[src/rtl/cordic_pkg.sv]
// Shared types and elaboration-time helpers for the CORDIC engine:
// operating mode, FSM state encoding, and the fixed-point atan and gain tables.
package cordic_pkg;

    typedef enum logic {ROTATE = 1'b0, VECTOR = 1'b1} cordic_mode_e;

    typedef enum logic [2:0] {
        IDLE   = 3'd0,
        PREROT = 3'd1,
        ITER   = 3'd2,
        SCALE  = 3'd3,
        DONE   = 3'd4
    } cordic_state_e;

    localparam real PI        = 3.14159265358979323846;
    localparam real PI_OVER_2 = PI / 2.0;

    // Tables are derived in 40-bit integer fixed point, then rounded to the target precision.
    localparam int CALC_FB = 40;

    // atan(1/m) by its Taylor series; converges quickly for m >= 2.
    function automatic longint atan_inv(input longint m);
        longint p;
        longint sum;
        sum = 0;
        p = (longint'(1) <<< CALC_FB) / m;
        for (int n = 0; n < 40 && p != 0; n++) begin
            if (n % 2 == 0) sum += p / (2 * n + 1);
            else            sum -= p / (2 * n + 1);
            p = p / (m * m);
        end
        return sum;
    endfunction

    function automatic longint atan_entry(input int i, input int fb);
        longint a;
        if (i == 0) a = 4 * atan_inv(5) - atan_inv(239);
        else        a = atan_inv(longint'(1) <<< i);
        return (a + (longint'(1) <<< (CALC_FB - fb - 1))) >>> (CALC_FB - fb);
    endfunction

    // K = prod 1/sqrt(1+2^-2i): K^2 in 2^30 scale, then integer square root.
    function automatic longint gain_k(input int iters, input int fb);
        longint k2;
        longint v;
        longint r;
        longint t;
        k2 = longint'(1) <<< 30;
        for (int i = 0; i < iters; i++) begin
            if (i < 16) k2 = (k2 <<< (2 * i)) / ((longint'(1) <<< (2 * i)) + 1);
        end
        v = k2 <<< 30;
        r = 0;
        for (int b = 31; b >= 0; b--) begin
            t = r | (longint'(1) <<< b);
            if (t * t <= v) r = t;
        end
        return (r + (longint'(1) <<< (30 - fb - 1))) >>> (30 - fb);
    endfunction

endpackage

[src/rtl/cordic_atan_rom.sv]
// Combinational atan(2^-i) lookup, contents computed from cordic_pkg at elaboration.
module cordic_atan_rom
    import cordic_pkg::*;
#(
    parameter int IW         = 18,
    parameter int FB         = 12,
    parameter int ITERATIONS = 14,
    parameter int CW         = 4
) (
    input  logic [CW-1:0]        idx,
    output logic signed [IW-1:0] atan
);

    logic signed [IW-1:0] rom [ITERATIONS];

    generate
        for (genvar gi = 0; gi < ITERATIONS; gi++) begin : g_rom
            assign rom[gi] = IW'(atan_entry(gi, FB));
        end
    endgenerate

    always_comb begin
        atan = '0;
        for (int i = 0; i < ITERATIONS; i++) begin
            if (idx == CW'(i)) atan = rom[i];
        end
    end

endmodule

[src/rtl/cordic_engine.sv]
// Iterative CORDIC engine (rotation / vectoring), one operation in flight.
// Define CORDIC_GAIN_COMP_EN to add the SCALE state that removes the CORDIC gain.
module cordic_engine
    import cordic_pkg::*;
#(
    parameter int WIDTH           = 16,
    parameter int FRACTIONAL_BITS = 12,
    parameter int ITERATIONS      = 14,
    parameter int GUARD_BITS      = 2
) (
    input  logic                    clk,
    input  logic                    rst_n,
    input  logic                    in_valid,
    output logic                    in_ready,
    input  logic                    mode,
    input  logic signed [WIDTH-1:0] x_in,
    input  logic signed [WIDTH-1:0] y_in,
    input  logic signed [WIDTH-1:0] z_in,
    output logic                    out_valid,
    input  logic                    out_ready,
    output logic signed [WIDTH-1:0] x_out,
    output logic signed [WIDTH-1:0] y_out,
    output logic signed [WIDTH-1:0] z_out
);

    localparam int IW = WIDTH + GUARD_BITS;
    localparam int CW = $clog2(ITERATIONS + 1);
    localparam int PW = IW + FRACTIONAL_BITS + 3;

    localparam logic [2:0] ST_IDLE   = IDLE;
    localparam logic [2:0] ST_PREROT = PREROT;
    localparam logic [2:0] ST_ITER   = ITER;
    localparam logic [2:0] ST_SCALE  = SCALE;
    localparam logic [2:0] ST_DONE   = DONE;

    localparam logic [CW-1:0]        LAST_IDX = CW'(ITERATIONS - 1);
    localparam logic signed [IW-1:0] PI_FX    = IW'($rtoi(PI * (2 ** FRACTIONAL_BITS) + 0.5));
    localparam logic signed [IW-1:0] PI_2_FX  = IW'($rtoi(PI_OVER_2 * (2 ** FRACTIONAL_BITS) + 0.5));
    localparam logic signed [PW-1:0] OUT_MAX  = PW'((longint'(1) <<< (WIDTH - 1)) - 1);
    localparam logic signed [PW-1:0] OUT_MIN  = PW'(-(longint'(1) <<< (WIDTH - 1)));

    logic [2:0]              state_reg, state_next;
    cordic_mode_e            mode_reg, mode_next;
    logic [CW-1:0]           cnt_reg, cnt_next;
    logic signed [IW-1:0]    x_reg, y_reg, z_reg;
    logic signed [IW-1:0]    x_next, y_next, z_next;
    logic                    in_ready_reg;
    logic signed [WIDTH-1:0] x_out_reg, y_out_reg, z_out_reg;
    logic signed [WIDTH-1:0] x_res, y_res, z_res;
    logic                    out_load;

    logic                    dir_pos;
    logic signed [IW-1:0]    x_shift, y_shift, atan_val;
    logic signed [IW-1:0]    x_iter, y_iter, z_iter;

    function automatic logic signed [WIDTH-1:0] sat(input logic signed [PW-1:0] v);
        if (v > OUT_MAX) return OUT_MAX[WIDTH-1:0];
        if (v < OUT_MIN) return OUT_MIN[WIDTH-1:0];
        return v[WIDTH-1:0];
    endfunction

    cordic_atan_rom #(
        .IW         (IW),
        .FB         (FRACTIONAL_BITS),
        .ITERATIONS (ITERATIONS),
        .CW         (CW)
    ) u_atan_rom (
        .idx  (cnt_reg),
        .atan (atan_val)
    );

    // d = +1 when z >= 0 (rotation) or y < 0 (vectoring).
    assign dir_pos = (mode_reg == VECTOR) ? y_reg[IW-1] : ~z_reg[IW-1];
    assign x_shift = x_reg >>> cnt_reg;
    assign y_shift = y_reg >>> cnt_reg;
    assign x_iter  = dir_pos ? x_reg - y_shift : x_reg + y_shift;
    assign y_iter  = dir_pos ? y_reg + x_shift : y_reg - x_shift;
    assign z_iter  = dir_pos ? z_reg - atan_val : z_reg + atan_val;

`ifdef CORDIC_GAIN_COMP_EN
    localparam logic signed [PW-1:0] K_FX = PW'(gain_k(ITERATIONS, FRACTIONAL_BITS));
    localparam logic signed [PW-1:0] HALF = PW'(longint'(1) <<< (FRACTIONAL_BITS - 1));
    logic signed [PW-1:0] x_scaled, y_scaled;

    assign x_scaled = (PW'(x_reg) * K_FX + HALF) >>> FRACTIONAL_BITS;
    assign y_scaled = (PW'(y_reg) * K_FX + HALF) >>> FRACTIONAL_BITS;
    assign x_res    = sat(x_scaled);
    assign y_res    = sat(y_scaled);
    assign z_res    = sat(PW'(z_reg));
`else
    assign x_res = sat(PW'(x_iter));
    assign y_res = sat(PW'(y_iter));
    assign z_res = sat(PW'(z_iter));
`endif

    always_comb begin
        state_next = state_reg;
        mode_next  = mode_reg;
        cnt_next   = cnt_reg;
        x_next     = x_reg;
        y_next     = y_reg;
        z_next     = z_reg;
        case (state_reg)
            ST_IDLE: begin
                if (in_valid && in_ready_reg) begin
                    state_next = ST_PREROT;
                    mode_next  = cordic_mode_e'(mode);
                    x_next     = IW'(x_in);
                    y_next     = IW'(y_in);
                    z_next     = IW'(z_in);
                end
            end
            ST_PREROT: begin
                state_next = ST_ITER;
                cnt_next   = '0;
                // Fold the operand into the convergence range of the iterations.
                if (mode_reg == ROTATE) begin
                    if (z_reg > PI_2_FX) begin
                        x_next = -x_reg;
                        y_next = -y_reg;
                        z_next = z_reg - PI_FX;
                    end else if (z_reg < -PI_2_FX) begin
                        x_next = -x_reg;
                        y_next = -y_reg;
                        z_next = z_reg + PI_FX;
                    end
                end else if (x_reg[IW-1]) begin
                    x_next = -x_reg;
                    y_next = -y_reg;
                    z_next = y_reg[IW-1] ? z_reg - PI_FX : z_reg + PI_FX;
                end
            end
            ST_ITER: begin
                x_next   = x_iter;
                y_next   = y_iter;
                z_next   = z_iter;
                cnt_next = cnt_reg + CW'(1);
                if (cnt_reg == LAST_IDX) begin
`ifdef CORDIC_GAIN_COMP_EN
                    state_next = ST_SCALE;
`else
                    state_next = ST_DONE;
`endif
                end
            end
            ST_SCALE: state_next = ST_DONE;
            ST_DONE: begin
                if (out_ready) state_next = ST_IDLE;
            end
            default: state_next = ST_IDLE;
        endcase
    end

    assign out_load = (state_next == ST_DONE) && (state_reg != ST_DONE);

    always_ff @(posedge clk or negedge rst_n) begin
        if (!rst_n) begin
            state_reg    <= ST_IDLE;
            mode_reg     <= ROTATE;
            cnt_reg      <= '0;
            x_reg        <= '0;
            y_reg        <= '0;
            z_reg        <= '0;
            in_ready_reg <= 1'b0;
            x_out_reg    <= '0;
            y_out_reg    <= '0;
            z_out_reg    <= '0;
        end else begin
            state_reg    <= state_next;
            mode_reg     <= mode_next;
            cnt_reg      <= cnt_next;
            x_reg        <= x_next;
            y_reg        <= y_next;
            z_reg        <= z_next;
            in_ready_reg <= (state_next == ST_IDLE);
            if (out_load) begin
                x_out_reg <= x_res;
                y_out_reg <= y_res;
                z_out_reg <= z_res;
            end
        end
    end

    assign in_ready  = in_ready_reg;
    assign out_valid = (state_reg == ST_DONE);
    assign x_out     = x_out_reg;
    assign y_out     = y_out_reg;
    assign z_out     = z_out_reg;

endmodule
[config.mk]
export PLATFORM = asap7
export DESIGN_NAME = cordic_engine
export DESIGN_NICKNAME = d
export VERILOG_FILES = /design/src/rtl/cordic_pkg.sv /design/src/rtl/cordic_atan_rom.sv /design/src/rtl/cordic_engine.sv
export SDC_FILE = /design/constraint.sdc
export NUM_CORES = 1
export LEC_CHECK = 0
export BUFFER_PORTS_ARGS = -buffer_cell BUFx2_ASAP7_75t_R
export CORE_AREA = 1 1 36.4 27.8
export CORNER = WC
export CTS_CLUSTER_DIAMETER = 40
export DETAILED_ROUTE_END_ITERATION = 6
export DIE_AREA = 0 0 37.4 28.8
export GPL_ROUTABILITY_DRIVEN = 1
export HOLD_SLACK_MARGIN = 10.0
export PLACE_DENSITY = 0.42
export SYNTH_ARGS = -nofsm -noshare
export SYNTH_HDL_FRONTEND = slang
export SYNTH_SLANG_ARGS = --single-unit
[constraint.sdc]
# times in ps, capacitances in fF
create_clock -name clk -period 2930 [get_ports clk]
set_clock_uncertainty 5 [all_clocks]
set_input_delay 293 -clock clk [delete_from_list [all_inputs] [get_ports clk]]
set_output_delay 293 -clock clk [all_outputs]
set_load 1 [all_outputs]
### Word-level counts from Yosys, hierarchy flattened

Index checks and enable logic that the tools add are counted.

* add/subtract/negate cells: 11
* multipliers: 0
* divide/modulo/power cells: 0
* $lt $le $gt $ge: 8
* eq/ne operators: 22
* shift operators: 2
* muxes and demuxes: 63
* bitwise operators: 1
* reduce and logical (&&, ||, !) cells: 10

Operator list (number)
* $mux 18: 19
* $mux 16: 12
* $mux 12: 14
* $pmux 18 s3: 3
* $add 18x18->18: 3
* $gt 18x16->1 const B: 3
* $lt 18x16->1 const B: 3
* $sub 18x18->18: 3
* $neg 18->18: 2
* $sshr 18x4->18: 2
* $eq 4x4->1 const B: 6
* $add 18x15->18 const B: 1
* $gt 18x14->1 const B: 1
* $lt 18x14->1 const B: 1
* $sub 18x15->18 const B: 1
* $eq 4x3->1 const B: 4
* $pmux 3 s5: 1
* $mux 1: 10
* $mux 3: 3
* $eq 4x2->1 const B: 2
* $pmux 4 s2: 1
* $eq 3x2->1 const B: 2
* $eq 3x3->1 const B: 2
* $logic_not 3->1: 2
* 14 further kinds: 16

* register bits: 111
* bits in latches: 0
* bits in writable memories: 0
* ROM bits: 0
* bits of input ports: 53
* output and inout bits: 50
* word-level logic and storage cells: 128
* memories: 0

### Depth between registers and ports, before layout

* depth after elaboration: 22
* depth in mapped cells: 21
* gate-level depth less buffers: 17

### Hierarchy

A second synthesis with hierarchy kept.

* cell total of the unflattened synthesis: 1924
* area total of the unflattened synthesis: 235.744 µm²

Modules (own cells, without submodules)
* cordic_engine: times used 1, cells an instance 1881, area an instance 231.807 µm², seq. area each 42.078 µm²
* cordic_atan_rom: times used 1, cells an instance 43, area an instance 3.937 µm², seq. area each 0.000 µm²

### Worst setup path after synthesis

OpenSTA, ideal clock, no wires.

* path kind: register to register
* start point: register mode_reg
* end point: register y_out_reg[1], in the netlist y_out[1]
* library setup time: 35.6 ps
* arrival: 1062.3 ps
* data required time: 2889.4 ps
* setup slack: 1827.0 ps
* stages on the path, launching flop included: 22
* path buffers: 5
* period minus slack after synthesis: 1103.0 ps
* cells stage by stage: DFFASRHQNx1 INVx1 NAND2x1 BUFx2 NAND2x1 BUFx2 BUFx2 BUFx2 AND2x2 XNOR2x2 FAx1 INVx1 FAx1 AO221x1 AO31x2 AO21x1 AO21x1 AO21x1 AO211x2 BUFx2 OA21x2 AO22x1

* word-level cells in the longest chain between the ends: 7
* elaborated cells on any way between the ends: 10
* those cells by class: order compare: 2; mux: 8

Ends and longest elaborated chain
* from (decl): line cordic_engine.sv:43 `cordic_mode_e mode_reg, mode_next;`
* from (signal assigned): line cordic_engine.sv:170 `mode_reg <= mode_next;`
* $mux 1 (*): line cordic_engine.sv:73 `assign dir_pos = (mode_reg == VECTOR) ? y_reg[IW-1] : ~z_reg[IW-1];`
* $mux 18 (*): line cordic_engine.sv:77 `assign y_iter = dir_pos ? y_reg + x_shift : y_reg - x_shift;`
* $lt 18x16->1: line cordic_engine.sv:58 `if (v < OUT_MIN) return OUT_MIN[WIDTH-1:0];`
* $mux 1 (2 in a row): line cordic_engine.sv:58
* $mux 16: line cordic_engine.sv:59 `return v[WIDTH-1:0];`
* $mux 16 (*): line cordic_engine.sv:58
* to (signal assigned): line cordic_engine.sv:178 `y_out_reg <= y_res;`
* to (decl): line cordic_engine.sv:48 `logic signed [WIDTH-1:0] x_out_reg, y_out_reg, z_out_reg;`

Mark *: on every way between the ends. The rest lies on a longest branch, timed or not. The select of a mux whose other input is x is not followed.
A chain may end at the register's enable or synchronous reset.

### Worst setup path after layout

* start point: register cnt_reg[2]
* end point: register x_out_reg[4], in the netlist x_out[4]

* word-level cells in the longest chain between the ends: 8
* elaborated cells on any way between the ends: 17
* those cells by class: add/sub: 2; order compare: 2; eq/ne: 2; shift: 1; mux: 9; reduce/logical: 1

Ends and longest elaborated chain
* from (decl): line cordic_engine.sv:44 `logic [CW-1:0] cnt_reg, cnt_next;`
* from (signal assigned): line cordic_engine.sv:171 `cnt_reg <= cnt_next;`
* $sshr 18x4->18: line cordic_engine.sv:75 `assign y_shift = y_reg >>> cnt_reg;`
* $add 18x18->18 or $sub 18x18->18 (tied branches): line cordic_engine.sv:76 `assign x_iter = dir_pos ? x_reg - y_shift : x_reg + y_shift;`
* $mux 18: line cordic_engine.sv:76
* $lt 18x16->1: line cordic_engine.sv:58
* $mux 1 (2 in a row): line cordic_engine.sv:58
* $mux 16: line cordic_engine.sv:59
* $mux 16: line cordic_engine.sv:58
* to (signal assigned): line cordic_engine.sv:177 `x_out_reg <= x_res;`
* to (decl): line cordic_engine.sv:48

Parallel ways exist; a longest one is shown, timed or not. The select of a mux whose other input is x is not followed.

==> reports/metrics.yaml <==
outcome: "completed"
hold_path.class: "reg2reg"
vias_per_cell: 8.839
synthAdderAreaFrac: 0.01902
final_nets: 2068
synth_xor_area_frac: 0.1020
fmax_mhz: 709.1
portBuffers: 102
io-pin-count: 103
numCtsBuffers: 9
synth_comb_area_leader: "compound AO/OA/AOI/OAI gates"
whs_endpoint: "z_reg[17]$_DFFE_PN0P_"
synth_most_common_cell: "OA21x2"
yosys.area.top_type: "DFFASRHQNx1"
place_hpwl_um: 5906
syn_avg_cell_area_um2: 0.1217
path_cells: "BUFx2 > AND2x2 > AND2x2 > AO32x1 > OR4x1 > NOR3x1 > AND2x2 > AO21x1 > XOR2x2 > XNOR2x2 > OR4x1 > AOI21x1 > OA31x2 > AND3x1 > AO21x1 > AO22x1"
root_buffer: "BUFx8"
vias: 19990
cts_hold_buf: 0
numClockSinks: 111
final_cells: 2261
r2r_slack_ps: 1520
syn_to_final_growth_pct: 5.444
r2r-end: "x_out[4]$_DFFE_PN0P_"
drt_first_pass_iters: 4
synth_commonest_cells: "OA21x2, AO21x1, INVx1"
slew_headroom: 0.1471
finalWeightedCongestion: 0.5940
die_h_um: 28.80
max_stage_delay_ps: 159
grt_pass1_wl_um: 10860
gr-usage-all-layers: 0.08218
r2r_start: "cnt_reg[2]$_DFFE_PN0P_"
syn_inst: 1915
final.min_clock_period_ps: 1410
wl_um: 7626
fin_util: 0.2625
detail-route-antenna-nets: 0
fillers: 4262
drc: 0
synthesis.area_um2: 233.0
setup_viol: 0
cts_resized: 0
core-area_um2: 935.9
seq_area_um2: 42.08
die_w_um: 37.40
drive_above_1_share: 0.4000
wl_per_cell_um: 3.373
synth-main-ff-cell: "DFFASRHQNx1"
crit_path_top_delay_cell: "DFFASRHQNx1"
fin_crit_sh: 0.4813
path_max_fanout: 25
synth.ff_latch_count: 111
cts_tree: "built"
n_antenna_cell: 0
finalHoldViolCount: 0
synth_warnings: 1
rr_worst_depth: 16
async_flop_share: 1.000
clkTransAtPathRegs_ps: 39
clock_latency_ps: 93
worst_pin_slew_ps: 272.9
htree_levels: 3
slew_viol_final: 0
min_from: "z_reg[17]$_DFFE_PN0P_"
overflow: 0
hold_path_depth: 1
start_util: 0.2489
synthSimpleGateAreaFrac: 0.2430
path_class: "reg2reg"
fin_tns_setup_ps: 0
grt_max_degree: 81
seq_area_frac_synth: 0.1806
multiInputGateArea_um2: 172.7
synth.distinct_cells: 50
place_inst: 2245
die-area_um2: 1077
rows: 98
rsz0062_at_grt: "no"
postCtsSetupRepairBufs: 0
ys_top_cells_by_area: "DFFASRHQNx1, XNOR2x2, OA21x2, AO21x1, NAND2x1"
maxCapViolCount: 0
required_ps: 2986
arrival_ps: 1466
cts_buffer_depth: 2
cp-end-kind: "flop"
drt_iter0_drc: 552
synth_top_area_share: 0.1806
grt_pass1_vias: 16610
synth-compound-area-share: 0.3770
crit_path_frequent_cell: "AND2x2"
cp-start-kind: "flop"
==> cells in the final DEF (no fill, tap or decap), types with 8 or more instances in the layout <==
cell and n:
AND3x1 78, OA21x2 152, AO22x1 36, AO221x1 31
INVx1 137, AOI22x1 21, DFFASRHQNx1 111, AOI221x1 11
AOI21x1 48, OR3x1 81, AO222x2 10, AO21x1 149
AO211x2 15, AND4x1 29, OR4x1 31, OA211x2 85
XOR2x2 24, AO32x1 28, TIEHIx1 111, OA22x2 21
NAND2x1 135, NOR3x1 11, NOR2x1 58, BUFx8 9
OA31x2 20, OAI21x1 54, NAND3x1 14, AOI211x1 10
AND2x2 108, XNOR2x2 122, BUFx2 120, OR5x1 8
OR2x2 50, MAJx2 26, AO31x2 13
==> layer usage <==
metal,wire (um),part of all wire,GRT usage,vias up
M7,0,0,0,-
M6,0,0,0,0
M5,123,0.016,0.01046,2
M4,675,0.089,0.02416,118
M3,3323,0.44,0.1468,1191
M2,3502,0.46,0.2208,11650
M1,-,-,-,7028
==> critical path: cells and delay by family (launching register included) <==
kind | cells | cell delay (ps)
simple gates | 7 | 620
compound gates | 6 | 335
flops | 1 | 159
xor+xnor | 2 | 124
buf+inv | 1 | 123
==> worst max-delay path by stage <==
stage | slack, ps | end | startpoint
2_1_floorplan | 1827 | y_out[1]$_DFFE_PN0P_ | mode_reg$_DFFE_PN0P_
3_3_place_gp | 1558 | x_out[2]$_DFFE_PN0P_ | cnt_reg[2]$_DFFE_PN0P_
3_5_place_dp | 1538 | x_out[4]$_DFFE_PN0P_ | cnt_reg[2]$_DFFE_PN0P_
4_1_cts | 1534 | x_out[4]$_DFFE_PN0P_ | cnt_reg[2]$_DFFE_PN0P_
5_1_grt | 1478 | x_out[4]$_DFFE_PN0P_ | cnt_reg[2]$_DFFE_PN0P_
6_report | 1520 | x_out[4]$_DFFE_PN0P_ | cnt_reg[2]$_DFFE_PN0P_
==> cell families after synthesis <==
logic type                 count (synthesis)
AOI/OAI and AO/OA                        719
xor gates and xnor gates                 148
adders and majority gates                 31
buffers and inverters                    294
DFF                                      111
other                                      1
and+or+nand+nor                          611
==> stage by stage <==
step,setup WS [ps],hold slack (ps),area [um2]
detailed placement,1538,84.35,242.6
global placement,1558,83.01,242.6
CTS,1534,84.27,245.7
global route,1478,91.09,245.7
floorplan,1827,80.67,237.8
finish,1520,84.98,245.7
==> cell type report <==
cell class	instances	area share
multi-input cells	1509	0.7028
flip-flops and latches	111	0.1713
repair buffers	128	0.03917
well taps	246	0.02920
inverters	140	0.02516
tie cells	111	0.01976
clock buffers	10	0.007240
clock inverters	6	0.005341
Power is left out: the tool's default activity adds up to more than one toggle a clock period on the data nets, which glitch-free logic cannot reach.
